===== config.mk =====
export PLATFORM = ihp-sg13g2
export DESIGN_NAME = div64x32_seq
export DESIGN_NICKNAME = d
export VERILOG_FILES = /design/src/rtl/div64x32_seq.sv
export SDC_FILE = /design/constraint.sdc
export NUM_CORES = 1
export LEC_CHECK = 0
export ABC_AREA = 1
export BUFFER_PORTS_ARGS = -buffer_cell sg13g2_buf_4
export CELL_PAD_IN_SITES_DETAIL_PLACEMENT = 1
export CELL_PAD_IN_SITES_GLOBAL_PLACEMENT = 2
export CORE_ASPECT_RATIO = 1.2
export CORE_MARGIN = 20
export CORE_UTILIZATION = 40
export CTS_CLUSTER_SIZE = 4
export DETAILED_ROUTE_END_ITERATION = 8
export PLACE_DENSITY = 0.92
export REMOVE_ABC_BUFFERS = 1
export SLEW_MARGIN = 5
export SYNTH_ARGS = -nofsm -noshare
export SYNTH_HDL_FRONTEND = slang
export SYNTH_SLANG_ARGS = --single-unit

===== constraint.sdc =====
create_clock -name clk -period 8.9 [get_ports clk]
set_input_delay 1.335 -clock clk [delete_from_list [all_inputs] [get_ports clk]]
set_output_delay 1.335 -clock clk [all_outputs]
set_load 0.1 [all_outputs]

===== src/rtl/div64x32_seq.sv =====
// rtl/div64x32_seq.sv - sequential 64/32 unsigned restoring divider, one quotient bit per clock
// Start/busy handshake; results hold until the next completion or divide-by-zero start.
module div64x32_seq (
   input  logic        clk,
   input  logic        reset,
   input  logic        start,
   input  logic [63:0] a,
   input  logic [31:0] b,
   output logic        busy,
   output logic [63:0] quotient,
   output logic [31:0] remainder,
   output logic        div_by_zero
);

   typedef enum logic {IDLE, RUN} state_t;

   state_t      state_q;
   logic [5:0]  cnt_q;
   logic [63:0] dvd_q;
   logic [31:0] dsr_q;
   logic [31:0] rem_q;
   logic        busy_q;
   logic [63:0] quo_q;
   logic [31:0] rmd_q;
   logic        dbz_q;

   logic [32:0] shift_d;
   logic [31:0] sub_d;
   logic [31:0] rem_d;
   logic        qbit_d;

   // Partial remainder is always below the divisor, so the low 32 bits of the
   // difference are exact; the compare itself uses the full 33-bit shifted value.
   always_comb begin
      shift_d = {rem_q, dvd_q[63]};
      sub_d   = shift_d[31:0] - dsr_q;
      qbit_d  = (shift_d >= {1'b0, dsr_q});
      rem_d   = qbit_d ? sub_d : shift_d[31:0];
   end

   always_ff @(posedge clk or posedge reset) begin
      if (reset) begin
         state_q <= IDLE;
         cnt_q   <= 6'd0;
         dvd_q   <= 64'd0;
         dsr_q   <= 32'd0;
         rem_q   <= 32'd0;
         busy_q  <= 1'b0;
         quo_q   <= 64'd0;
         rmd_q   <= 32'd0;
         dbz_q   <= 1'b0;
      end else begin
         case (state_q)
            IDLE: begin
               if (start) begin
                  if (b != 32'd0) begin
                     dvd_q   <= a;
                     dsr_q   <= b;
                     rem_q   <= 32'd0;
                     cnt_q   <= 6'd0;
                     busy_q  <= 1'b1;
                     state_q <= RUN;
                  end else begin
                     quo_q <= {64{1'b1}};
                     rmd_q <= a[31:0];
                     dbz_q <= 1'b1;
                  end
               end
            end
            RUN: begin
               dvd_q <= {dvd_q[62:0], qbit_d};
               rem_q <= rem_d;
               cnt_q <= cnt_q + 6'd1;
               if (cnt_q == 6'd63) begin
                  quo_q   <= {dvd_q[62:0], qbit_d};
                  rmd_q   <= rem_d;
                  dbz_q   <= 1'b0;
                  busy_q  <= 1'b0;
                  state_q <= IDLE;
               end
            end
            default: state_q <= IDLE;
         endcase
      end
   end

   assign busy        = busy_q;
   assign quotient    = quo_q;
   assign remainder   = rmd_q;
   assign div_by_zero = dbz_q;

endmodule


==> metrics.md, run 1 <==
| Metric | Value |
|---|---|
| # fillers | 3136 |
| Area grow syn2layout | 33.41% |
| Max VDD drop | 5.944 mV |
| Actual slew at the worst max-slew pin | 0.4016 ns |
| NetSw | 2.329 mW |
| Post-CTS sizing | 0 |
| Drt first pass iters | 4 |
| # Max-Cap Violations | 0 |
| Crit Path Category | in2reg |
| Synth unique cells | 28 |
| Worst R2R End | remainder[11] |
| Clk Tree Root Cell | buf_8 |
| Starting Density | 40.90% |
| Register area share after synthesis | 56.17% |
| Most common cell on crit path | buf_1 |
| Global-route wire length before repair | 79680 um |
| Yosys warns | 1 |
| Port Buffers | 196 |
| WHS Endpoint | quotient[60] |
| Final GP Congestion | 0.5805 |
| Post-CTS setup buffers | 0 |
| Final antenna-violating net count | 0 |
| H-Tree Depth | 4 |
| RSZ-0062 raised after global routing | false |
| Tot GR Track Use | 9.855% |
| Clock latency on the worst-skew pair | 0.39 ns |
| Die Span Y | 286.9 um |
| Final Setup Violations | 0 |
| Final nets | 1657 |
| WL Metal2 | 29040 um |
| Layout cell share with drive strength beyond 1 | 21.69% |
| Hold depth | 2 |
| Layout Cells excl Fill | 1563 |
| Clock Sinks | 233 |
| Area of the die | 70520 um2 |
| Fmax | 0.2819 GHz |
| Worst R2R Path Depth | 38 |
| WL per Instance | 33.32 um |
| # DRC | 0 |
| Int Power | 4.225 mW |
| I/O pin count | 197 |
| Initial antenna violation count | 0 |
| Power share of the combinational group | 36.7% |
| Cts bufs inserted | 76 |
| Synth Cell Area | 20320 um2 |
| Worst r2r src | dsr_q[1] |
| Final Hold Fails | 0 |
| FF+latch count, synth | 233 |
| Clock tree from TritonCTS | built |
| Clk slew on worst S/H paths | 0.02 ns |
| Switch share | 35.53% |
| DRT Wirelength | 52080 um |
| Die W | 245.8 um |
| Clock network fraction of total power | 26.9% |
| Outcome | finished, violations left |
| Hold Crit Start | quotient[60] |
| Min-Delay Path Class | reg2reg |
| # diodes | 0 |
| Largest net degree at the start of global routing | 17 |
| Power Density | 241.8 nW/um2 |
| 1st-iter DRT viols | 393 |
| Vias | 9804 |
| Critical-path cell list | buf_4, nor4_1, nand4_1, o21ai_1, inv_1, nor2_1, buf_1, buf_1, buf_1, buf_1, buf_1, a22oi_1, o21ai_1 |
| Mean Syn Cell Area | 16.58 um2 |
| Synth Instances | 1226 |
| DR WL Metal4 | 935 um |
| Clock tree buffer depth | 3 |
| Fin crit period | 3.547 ns |
| Vias in the first global route | 10660 |
| Dpl cells | 1480 |
| Max-fanout violation count | 1 |
| DP HPWL | 40030 um |
| Core Region | 49700 um2 |
| Lkg Pwr | 1508 nW |
| Sequential share of power | 36.3% |
| CP startpoint kind | input port |
| Top Layer Used | Metal4 |
| Metal3 WL | 22100 um |
| Fin. max-slew vios | 0 |
| Hold-fix buffers at CTS | 0 |
| Worst-path maximum fanout | 8 |
| Slew headroom | 83.98% |
| WP data required | 9.15 ns |
| CP endpoint kind | register |
| Tap cell count | 0 |
| Fin crit share | 39.86% |
| Failing checks | fanout limit |
| CP arrival | 3.80 ns |
| Reg-to-reg setup timing slack | 5.87 ns |
| CP max-delay cell | nor4_1 |
| Remaining Overflow, GRT | 0 |
| Floorplan row count | 64 |
| Vias per cell | 6.273 |
| Delay of the slowest cell on the worst path | 0.36 ns |
| Clk_skew | 0.01220 ns |
| Setup_tns | 0 ns |
-- per-stage QoR --
step           hold WS, ns  utilization, %  worst slack (ns)  power [mW]  instance area [um2]
2_1_floorplan       0.2714               -             3.398       4.093                19720
3_3_place_gp        0.2824           47.19             5.063       4.715                23450
3_5_place_dp        0.2829           47.19             4.915       4.775                23450
4_1_cts             0.2936           54.56             5.363       6.578                27120
5_1_grt             0.3081           54.56             5.076       6.850                27120
6_report            0.2924           54.56             5.353       6.556                27120
-- sequential cells by signal, summed over array words and instances, names as in the netlist --
signal,cells
cnt_q,6
dvd_q,64
div_by_zero,1
rem_q,32
busy,1
quotient,64
dsr_q,32
remainder,32
state_q,1
-- cell usage in the layout (no fill, tap or decap) --
master / count
and2_1: 3
nor2_2: 5
buf_16: 80
a22oi_1: 125
nand2_2: 43
nor2b_1: 23
nor4_1: 8
o21ai_1: 118
nand4_1: 2
buf_1: 122
buf_8: 1
nor2_1: 93
a21oi_1: 86
xnor2_1: 26
nand2b_1: 25
nor2b_2: 5
nand3_1: 14
buf_4: 196
mux2_1: 25
dfrbpq_1: 233
a21o_1: 23
nand2_1: 134
inv_2: 3
a21oi_2: 3
inv_1: 156
inv_4: 3
nor3_1: 2
xor2_1: 6
-- power groups by stage --
| stage | sequential, mW | clock, mW | combinational, mW |
|---|---|---|---|
| CTS | 2.39 | 1.78 | 2.42 |
| global placement | 2.38 | 0 | 2.34 |
| floorplan | 3.05 | 0 | 1.04 |
| finish | 2.38 | 1.77 | 2.41 |
| detailed placement | 2.39 | 0 | 2.39 |
| global route | 2.43 | 1.83 | 2.60 |
-- cell usage after synthesis (all sizes together) --
| cell type | n | area share (%) |
|---|---|---|
| dfrbpq | 233 | 56 |
| nand2 | 177 | 7.1 |
| inv | 160 | 4.4 |
| a22oi | 125 | 6.7 |
| o21ai | 118 | 5.3 |
| nor2 | 98 | 3.6 |
| a21oi | 89 | 4.1 |
| buf | 64 | 3.0 |
| nor2b | 28 | 1.3 |
| xnor2 | 26 | 1.9 |
| mux2 | 25 | 2.2 |
| nand2b | 25 | 1.1 |
| a21o | 23 | 1.4 |
| nand3 | 14 | 0.63 |
| nor4 | 8 | 0.43 |
| xor2 | 6 | 0.43 |
| and2 | 3 | 0.13 |
| nand4 | 2 | 0.11 |
| nor3 | 2 | 0.089 |
-- metal layers --
layer,vias up,GRT usage [%]
Metal3,137,14.78
Metal5,-,0
Metal1,4958,-
Metal2,4709,25.90
Metal4,0,0.03770
-- final cells by class --
class	count	area, um2	share of cell area [%]
inverter	160	890.9	3.285
clock buffer	81	3652	13.47
timing repair buffer	318	3730	13.76
multi-input combinational	769	7415	27.35
clock inverter	2	12.70	0.04684
sequential	233	11410	42.09
-- worst max-delay path: cells and delay by family --
kind | cells | cell delay (ns)
buf+inv | 7 | 1.23
compound gates | 3 | 0.40
simple gates | 3 | 0.83
-- how the worst max path moves through the flow --
stage	to	from	slack, ns
floorplan	quotient[0]	state_q	3.40
global placement	dvd_q[14]	b[8]	5.06
detailed placement	dvd_q[10]	b[8]	4.91
CTS	dvd_q[11]	b[8]	5.36
global route	dvd_q[10]	b[8]	5.08
finish	dvd_q[11]	b[8]	5.35
-- logic make-up after synthesis --
| kind of cell | Yosys count | share of synthesized area (%) |
|---|---|---|
| AND/OR/NAND/NOR | 357 | 14.52 |
| AO/OA/AOI/OAI | 355 | 17.43 |
| buffers and inverters | 224 | 7.358 |
| XOR/XNOR | 32 | 2.286 |
| flip-flops | 233 | 56.17 |
| multiplexers | 25 | 2.232 |
No activity file was read; power rests on OpenSTA's default activity.
==> run 2: changes to the inputs <==
--- a/config.mk
+++ b/config.mk
@@ -11,10 +11,10 @@
 export CELL_PAD_IN_SITES_GLOBAL_PLACEMENT = 2
 export CORE_ASPECT_RATIO = 1.2
 export CORE_MARGIN = 20
-export CORE_UTILIZATION = 40
+export CORE_UTILIZATION = 37
 export CTS_CLUSTER_SIZE = 4
 export DETAILED_ROUTE_END_ITERATION = 8
-export PLACE_DENSITY = 0.92
+export PLACE_DENSITY = 0.86
 export REMOVE_ABC_BUFFERS = 1
 export SLEW_MARGIN = 5
 export SYNTH_ARGS = -nofsm -noshare
==> constraint.sdc (replaced) <==
create_clock -name clk -period 3.3 [get_ports clk]
set_input_delay 0.495 -clock clk [delete_from_list [all_inputs] [get_ports clk]]
set_output_delay 0.495 -clock clk [all_outputs]
set_load 0.1 [all_outputs]
==> run 2 against run 1 <==
Net effect: the flow still finishes with violations (fanout limit); wire length decreased by 0.19%; worst hold slack got worse by 0.0052 ns; non-clock buffer count increased by 4; global-route usage decreased by 0.79 points; critical path depth increased by 25; combinational power increased to 2.7 times the previous value; total power increased to 2.7 times the previous value; clock-buffer cell count unchanged; via count decreased by 1.4%; sequential power increased to 2.7 times the previous value; register-to-register slack got worse by 5.6 ns; worst setup slack got worse by 5.0 ns; largest power group unchanged.
==> metrics.md, run 2 (synthesis gave the netlist of run 1 again) <==
| Metric | Value |
|---|---|
| Outcome | finished, violations left (unchanged) |
| Failing checks | fanout limit (unchanged) |
| CP max-delay cell | dfrbpq_1 (was nor4_1) |
| Area grow syn2layout | 33.73% (was 33.41%) |
| Core Region | 54100 um2 (was 49700 um2) |
| H-Tree Depth | 4 (unchanged) |
| Max-fanout violation count | 1 (unchanged) |
| Final Hold Fails | 0 (unchanged) |
| Tot GR Track Use | 9.061% (was 9.855%) |
| Min Hold Slack | 0.2873 ns (was 0.2924 ns) |
| Vias | 9665 (was 9804) |
| Clk slew on worst S/H paths | 0.02 ns (about the same) |
| Int Power | 11.41 mW (was 4.225 mW) |
| I/O pin count | 197 (unchanged) |
| Cts bufs inserted | 76 (unchanged) |
| WL per Instance | 33.17 um (was 33.32 um) |
| # diodes | 0 (unchanged) |
| DP HPWL | 40810 um (was 40030 um) |
| Fin. max-slew vios | 0 (unchanged) |
| Delay of the slowest cell on the worst path | 0.23 ns (was 0.36 ns) |
| Fin crit share | 90.67% |
| Worst-path maximum fanout | 8 (unchanged) |
| Vias per cell | 6.168 (was 6.273) |
| Largest net degree at the start of global routing | 17 (unchanged) |
| Post-CTS setup buffers | 0 (unchanged) |
| Power share of the combinational group | 36.5% (was 36.7%) |
| Clock network fraction of total power | 27.0% (was 26.9%) |
| Remaining Overflow, GRT | 0 (unchanged) |
| Clk Tree Root Cell | buf_8 (unchanged) |
| Power Density | 649.3 nW/um2 (was 241.8 nW/um2) |
| # Max-Cap Violations | 0 (unchanged) |
| WL Metal2 | 29160 um (was 29040 um) |
| Most common cell on crit path | nand2_2 (was buf_1) |
| Port Buffers | 196 (unchanged) |
| Commonest non-fill, non-tap cells in the layout | dfrbpq_1 (233), buf_4 (197), inv_1 (156), nand2_1 (134), a22oi_1 (125) (was dfrbpq_1 (233), buf_4 (196), inv_1 (156), nand2_1 (134), a22oi_1 (125)) |
| Clk_skew | 0.01048 ns (was 0.01220 ns) |
| CP endpoint kind | register (unchanged) |
| Fin crit period | 2.992 ns |
| Final Setup Violations | 0 (unchanged) |
| WP data required | 3.56 ns (was 9.15 ns) |
| NetSw | 6.241 mW (was 2.329 mW) |
| Area of the die | 75360 um2 (was 70520 um2) |
| Sequential share of power | 36.4% (was 36.3%) |
| Global-route wire length before repair | 78900 um (was 79680 um) |
| Clock latency on the worst-skew pair | 0.40 ns (was 0.39 ns) |
| Starting Density | 37.57% (was 40.90%) |
| Clock Sinks | 233 (unchanged) |
| 1st-iter DRT viols | 469 (was 393) |
| Die Span Y | 296.7 um (was 286.9 um) |
| RSZ-0062 raised after global routing | false (unchanged) |
| Die W | 254.0 um (was 245.8 um) |
| CP arrival | 3.26 ns (was 3.80 ns) |
| Initial antenna violation count | 0 (unchanged) |
| Floorplan row count | 67 (was 64) |
| DR WL Metal4 | 1125 um (was 935 um) |
| Hold-fix buffers at CTS | 0 (unchanged) |
| Final nets | 1661 (was 1657) |
| Max VDD drop | 11.32 mV (was 5.944 mV) |
| Vias in the first global route | 10500 (was 10660) |
| Fmax | 0.3342 GHz |
| Min-Delay Path Class | in2reg (was reg2reg) |
| Final antenna-violating net count | 0 (unchanged) |
| Layout cell share with drive strength beyond 1 | 22.21% (was 21.69%) |
| Dpl cells | 1484 (was 1480) |
| Final GP Congestion | 0.5420 (was 0.5805) |
| # DRC | 0 (unchanged) |
| Clock tree from TritonCTS | built (unchanged) |
| Drt first pass iters | 4 (unchanged) |
| Slew headroom | 80.74% (was 83.98%) |
| Total power | 17.65 mW (was 6.556 mW) |
| Post-CTS sizing | 0 (unchanged) |
| DRT Wirelength | 51980 um (was 52080 um) |
| Metal3 WL | 21700 um (was 22100 um) |
| Actual slew at the worst max-slew pin | 0.4828 ns (was 0.4016 ns) |
| Lkg Pwr | 1776 nW (was 1508 nW) |
| Commonest non-fill, non-tap cell in the layout | dfrbpq_1 (unchanged) |
| Layout Cells excl Fill | 1567 (was 1563) |
| Crit Path Category | reg2reg (was in2reg) |
| Tap cell count | 0 (unchanged) |
| Switch share | 35.36% (was 35.53%) |
| Clock tree buffer depth | 3 (unchanged) |
| CP startpoint kind | register (was input port) |
## run 2: cell types whose count changed in the layout (fill, tap and decap cells not counted)
cell / previous run / this run
buf_1: 122 / 117
buf_2: 0 / 7
buf_4: 196 / 197
buf_8: 1 / 2
## run 2: cell type report
type / count / area, um2
flip-flops and latches: 233 / 11410
fillers: 3491 / 26910
repair buffers: 322 / 3796
clock buffers: 81 / 3652
multi-input cells: 769 / 7415
inverters: 160 / 890.9
clock inverters: 2 / 12.70
## run 2: per-stage QoR
stage | area [um2] | setup TNS [ns] | utilization, % | setup slack (ns)
floorplan | 19720 | -480.41 | - | -2.202
global placement | 23510 | 0 | 43.47 | 0.4072
detailed placement | 23510 | 0 | 43.47 | 0.2782
CTS | 27180 | 0 | 50.24 | 0.2504
global route | 27180 | 0 | 50.25 | 0.02212
finish | 27180 | 0 | 50.25 | 0.3079
## run 2: critical path: cells and delay by family, from the launching register on
kind	cells	cell delay [ns]
AOI/OAI and AO/OA	4	0.47
buffers and inverters	4	0.50
DFF	1	0.23
and+or+nand+nor	30	1.68
## run 2: routing by layer
layer   track usage [%]  part of all wire (%)
Metal3            13.51                    42
Metal2            23.83                    56
Metal5                0                     0
Metal4                0                   2.2
## run 2: final timing paths
path | slack, ns | endpoint | startpoint | cells after the start
min in group asynchronous | 0.47 | dvd_q[32] | reset | 2
worst min register to register | 0.29 | quotient[41] | quotient[41] | 2
max in group asynchronous | 1.88 | dsr_q[5] | reset | 6
worst min-delay path | 0.29 | dsr_q[1] | b[1] | 3
worst max register to register | 0.31 | remainder[14] | rem_q[0] | 38
worst max-delay path | 0.31 | remainder[14] | rem_q[0] | 38
## run 2: power groups by stage
| stage | combinational [mW] | sequential, mW | clock (mW) |
|---|---|---|---|
| 2_1_floorplan | 2.82 | 8.22 | 0 |
| 5_1_grt | 6.98 | 6.55 | 4.92 |
| 4_1_cts | 6.49 | 6.44 | 4.79 |
| 6_report | 6.45 | 6.43 | 4.77 |
| 3_3_place_gp | 6.30 | 6.43 | 0 |
| 3_5_place_dp | 6.45 | 6.45 | 0 |
==> run 3: changes to the inputs <==
==> constraint.sdc (replaced) <==
create_clock -name clk -period 3.2 [get_ports clk]
set_input_delay 0.48 -clock clk [delete_from_list [all_inputs] [get_ports clk]]
set_output_delay 0.48 -clock clk [all_outputs]
set_load 0.1 [all_outputs]
==> run 3 against run 2 <==
Net effect: the flow still finishes with violations (fanout limit); clock-buffer cell count unchanged; maximum frequency increased by 4.7%; clock power is 3% higher; largest power group unchanged; worst setup slack better by 0.035 ns; non-clock buffer count up 4; combinational power is 3% higher; sequential share of layout area barely moved.
==> metrics.md, run 3 (synthesis gave the netlist of run 1 again) <==
| Metric | Value |
|---|---|
| Hold-fix buffers at CTS | 0 (unchanged) |
| Drt first pass iters | 4 (unchanged) |
| Final Util | 50.26% (was 50.25%) |
| Die Span Y | 296.7 um (unchanged) |
| Actual slew at the worst max-slew pin | 0.5541 ns (was 0.4828 ns) |
| WHS Endpoint | dsr_q[4] (was dsr_q[1]) |
| Hold depth | 3 (unchanged) |
| Fin crit share | 89.28% (was 90.67%) |
| Global-route wire length before repair | 78790 um (was 78900 um) |
| Int Power | 11.76 mW (was 11.41 mW) |
| Fmax | 0.3500 GHz (was 0.3342 GHz) |
| 1st-iter DRT viols | 458 (was 469) |
| Largest net degree at the start of global routing | 17 (unchanged) |
| Max VDD drop | 16.01 mV (was 11.32 mV) |
| NetSw | 6.437 mW (was 6.241 mW) |
| # fillers | 3494 (was 3491) |
| Most common cell on crit path | nand2_2 (unchanged) |
| Buf+Inv Stages, Crit Path | 4 (unchanged) |
| Area grow syn2layout | 33.78% (was 33.73%) |
| Lkg Pwr | 1772 nW (was 1776 nW) |
| Post-route cell area | 27190 um2 (was 27180 um2) |
| Fin. max-slew vios | 0 (unchanged) |
| Slew headroom | 77.90% (was 80.74%) |
| Clk_skew | 0.01266 ns (was 0.01048 ns) |
| Clk Tree Root Cell | buf_8 (unchanged) |
| Hold Crit Start | b[4] (was b[1]) |
| Clock Sinks | 233 (unchanged) |
| Tot GR Track Use | 9.078% (was 9.061%) |
| H-Tree Depth | 4 (unchanged) |
| Total power | 18.20 mW (was 17.65 mW) |
| Min-Delay Path Class | in2reg (unchanged) |
| DP Area | 23520 um2 (was 23510 um2) |
| Starting Density | 37.57% (unchanged) |
| Worst R2R Path Depth | 38 (unchanged) |
| Clock network fraction of total power | 27.0% (about the same) |
| Port Buffers | 196 (unchanged) |
| Failing checks | fanout limit (unchanged) |
| Delay of the slowest cell on the worst path | 0.23 ns (about the same) |
| Reg-to-reg setup timing slack | 0.34 ns (was 0.31 ns) |
| CP arrival | 3.12 ns (was 3.26 ns) |
| # Max-Cap Violations | 0 (unchanged) |
| Vias per cell | 6.227 (was 6.168) |
| Metal3 WL | 21880 um (was 21700 um) |
| CP endpoint kind | register (unchanged) |
| WL per Instance | 33.34 um (was 33.17 um) |
| WL Metal2 | 29430 um (was 29160 um) |
| Fin crit period | 2.857 ns (was 2.992 ns) |
| Clock tree from TritonCTS | built (unchanged) |
| Commonest non-fill, non-tap cell in the layout | dfrbpq_1 (unchanged) |
| # diodes | 0 (unchanged) |
| Die W | 254.0 um (unchanged) |
| Min Hold Slack | 0.2649 ns (was 0.2873 ns) |
| Layout Cells excl Fill | 1571 (was 1567) |
| Final antenna-violating net count | 0 (unchanged) |
| Commonest non-fill, non-tap cells in the layout | dfrbpq_1 (233), buf_4 (196), inv_1 (156), nand2_1 (134), a22oi_1 (125) (was dfrbpq_1 (233), buf_4 (197), inv_1 (156), nand2_1 (134), a22oi_1 (125)) |
| Dpl cells | 1488 (was 1484) |
| CP delay by family, top | simple AND/OR/NAND/NOR gates (unchanged) |
| Worst r2r src | rem_q[0] (unchanged) |
| Core Region | 54100 um2 (unchanged) |
| Final Hold Fails | 0 (unchanged) |
| DRT Wirelength | 52380 um (was 51980 um) |
| Tap cell count | 0 (unchanged) |
| Power share of the combinational group | 36.5% (about the same) |
| Cts bufs inserted | 76 (unchanged) |
| Clock latency on the worst-skew pair | 0.40 ns (about the same) |
| RSZ-0062 raised after global routing | false (unchanged) |
| Crit Path Category | reg2reg (unchanged) |
| I/O pin count | 197 (unchanged) |
| Clock tree buffer depth | 3 (unchanged) |
| Layout cell share with drive strength beyond 1 | 22.15% (was 22.21%) |
| Sequential share of power | 36.4% (about the same) |
| Clk slew on worst S/H paths | 0.02 ns (about the same) |
| Worst R2R End | remainder[9] (was remainder[14]) |
| Worst-path maximum fanout | 8 (unchanged) |
| Final Setup Violations | 0 (unchanged) |
| Power Density | 669.3 nW/um2 (was 649.3 nW/um2) |
| Area of the die | 75360 um2 (unchanged) |
| Switch share | 35.37% (was 35.36%) |
| CP startpoint kind | register (unchanged) |
| Max-fanout violation count | 1 (unchanged) |
| # DRC | 0 (unchanged) |
| WP data required | 3.46 ns (was 3.56 ns) |
| Remaining Overflow, GRT | 0 (unchanged) |
| Outcome | finished, violations left (unchanged) |
| Initial antenna violation count | 0 (unchanged) |
| DR WL Metal4 | 1068 um (was 1125 um) |
| CP max-delay cell | dfrbpq_1 (unchanged) |
| Vias in the first global route | 10520 (was 10500) |
| Final nets | 1665 (was 1661) |
| DP HPWL | 40570 um (was 40810 um) |
| Final GP Congestion | 0.5357 (was 0.5420) |
| Vias | 9783 (was 9665) |
| Floorplan row count | 67 (unchanged) |
[run 3: changes by cell type in the layout (fill, tap and decap cells not counted), sizes merged]
cell / change
buf: +4
[run 3: worst max-delay path by stage]
stage	cells past startpoint	to	slack [ns]	from
global placement	38	remainder[21]	0.40	dsr_q[0]
floorplan	6	quotient[0]	-2.30	state_q
finish	38	remainder[9]	0.34	rem_q[0]
detailed placement	38	remainder[21]	0.30	dsr_q[1]
CTS	38	remainder[17]	0.27	dsr_q[1]
global route	38	remainder[17]	0.03	dsr_q[1]
[run 3: power by group through the flow]
stage | logic [mW] | registers [mW] | clock network (mW)
floorplan | 2.90 | 8.48 | 0
global placement | 6.49 | 6.62 | 0
detailed placement | 6.62 | 6.65 | 0
CTS | 6.69 | 6.65 | 4.95
global route | 7.18 | 6.75 | 5.08
finish | 6.65 | 6.63 | 4.92
[run 3: area by class of cell]
type | count | area (um2) | area share (%)
sequential | 233 | 11410 | 41.98
multi-input combinational | 769 | 7415 | 27.27
timing repair buffer | 326 | 3805 | 13.99
clock buffer | 81 | 3652 | 13.43
inverter | 160 | 890.9 | 3.276
clock inverter | 2 | 12.70 | 0.04671
[run 3: metrics by stage]
| step | TNS (ns) | worst slack, ns |
|---|---|---|
| after detailed placement | 0 | 0.3001 |
| after CTS | 0 | 0.2687 |
| final | 0 | 0.3430 |
| after global placement | 0 | 0.4022 |
| after floorplan | -518.08 | -2.302 |
| after global routing | 0 | 0.03286 |
[run 3: layer usage]
metal   vias up  track usage [%]  part of all wire (%)
Metal5        -                0                     0
Metal4        0          0.08583                   2.0
Metal3      137            13.68                    42
Metal2     4662            23.62                    56
Metal1     4984                -                     -
[run 3: tightest hold or removal path, delay by kind of cell]
family / cells / cell delay, ns
buffers and inverters: 1 / 0.06
and+or+nand+nor: 1 / 0.04
AOI/OAI and AO/OA: 1 / 0.04
[run 3: repair_timing]
action	4_1_cts	5_1_grt
setup buffers	0	0
setup endpoints to repair	0	5
gates resized for setup	0	1
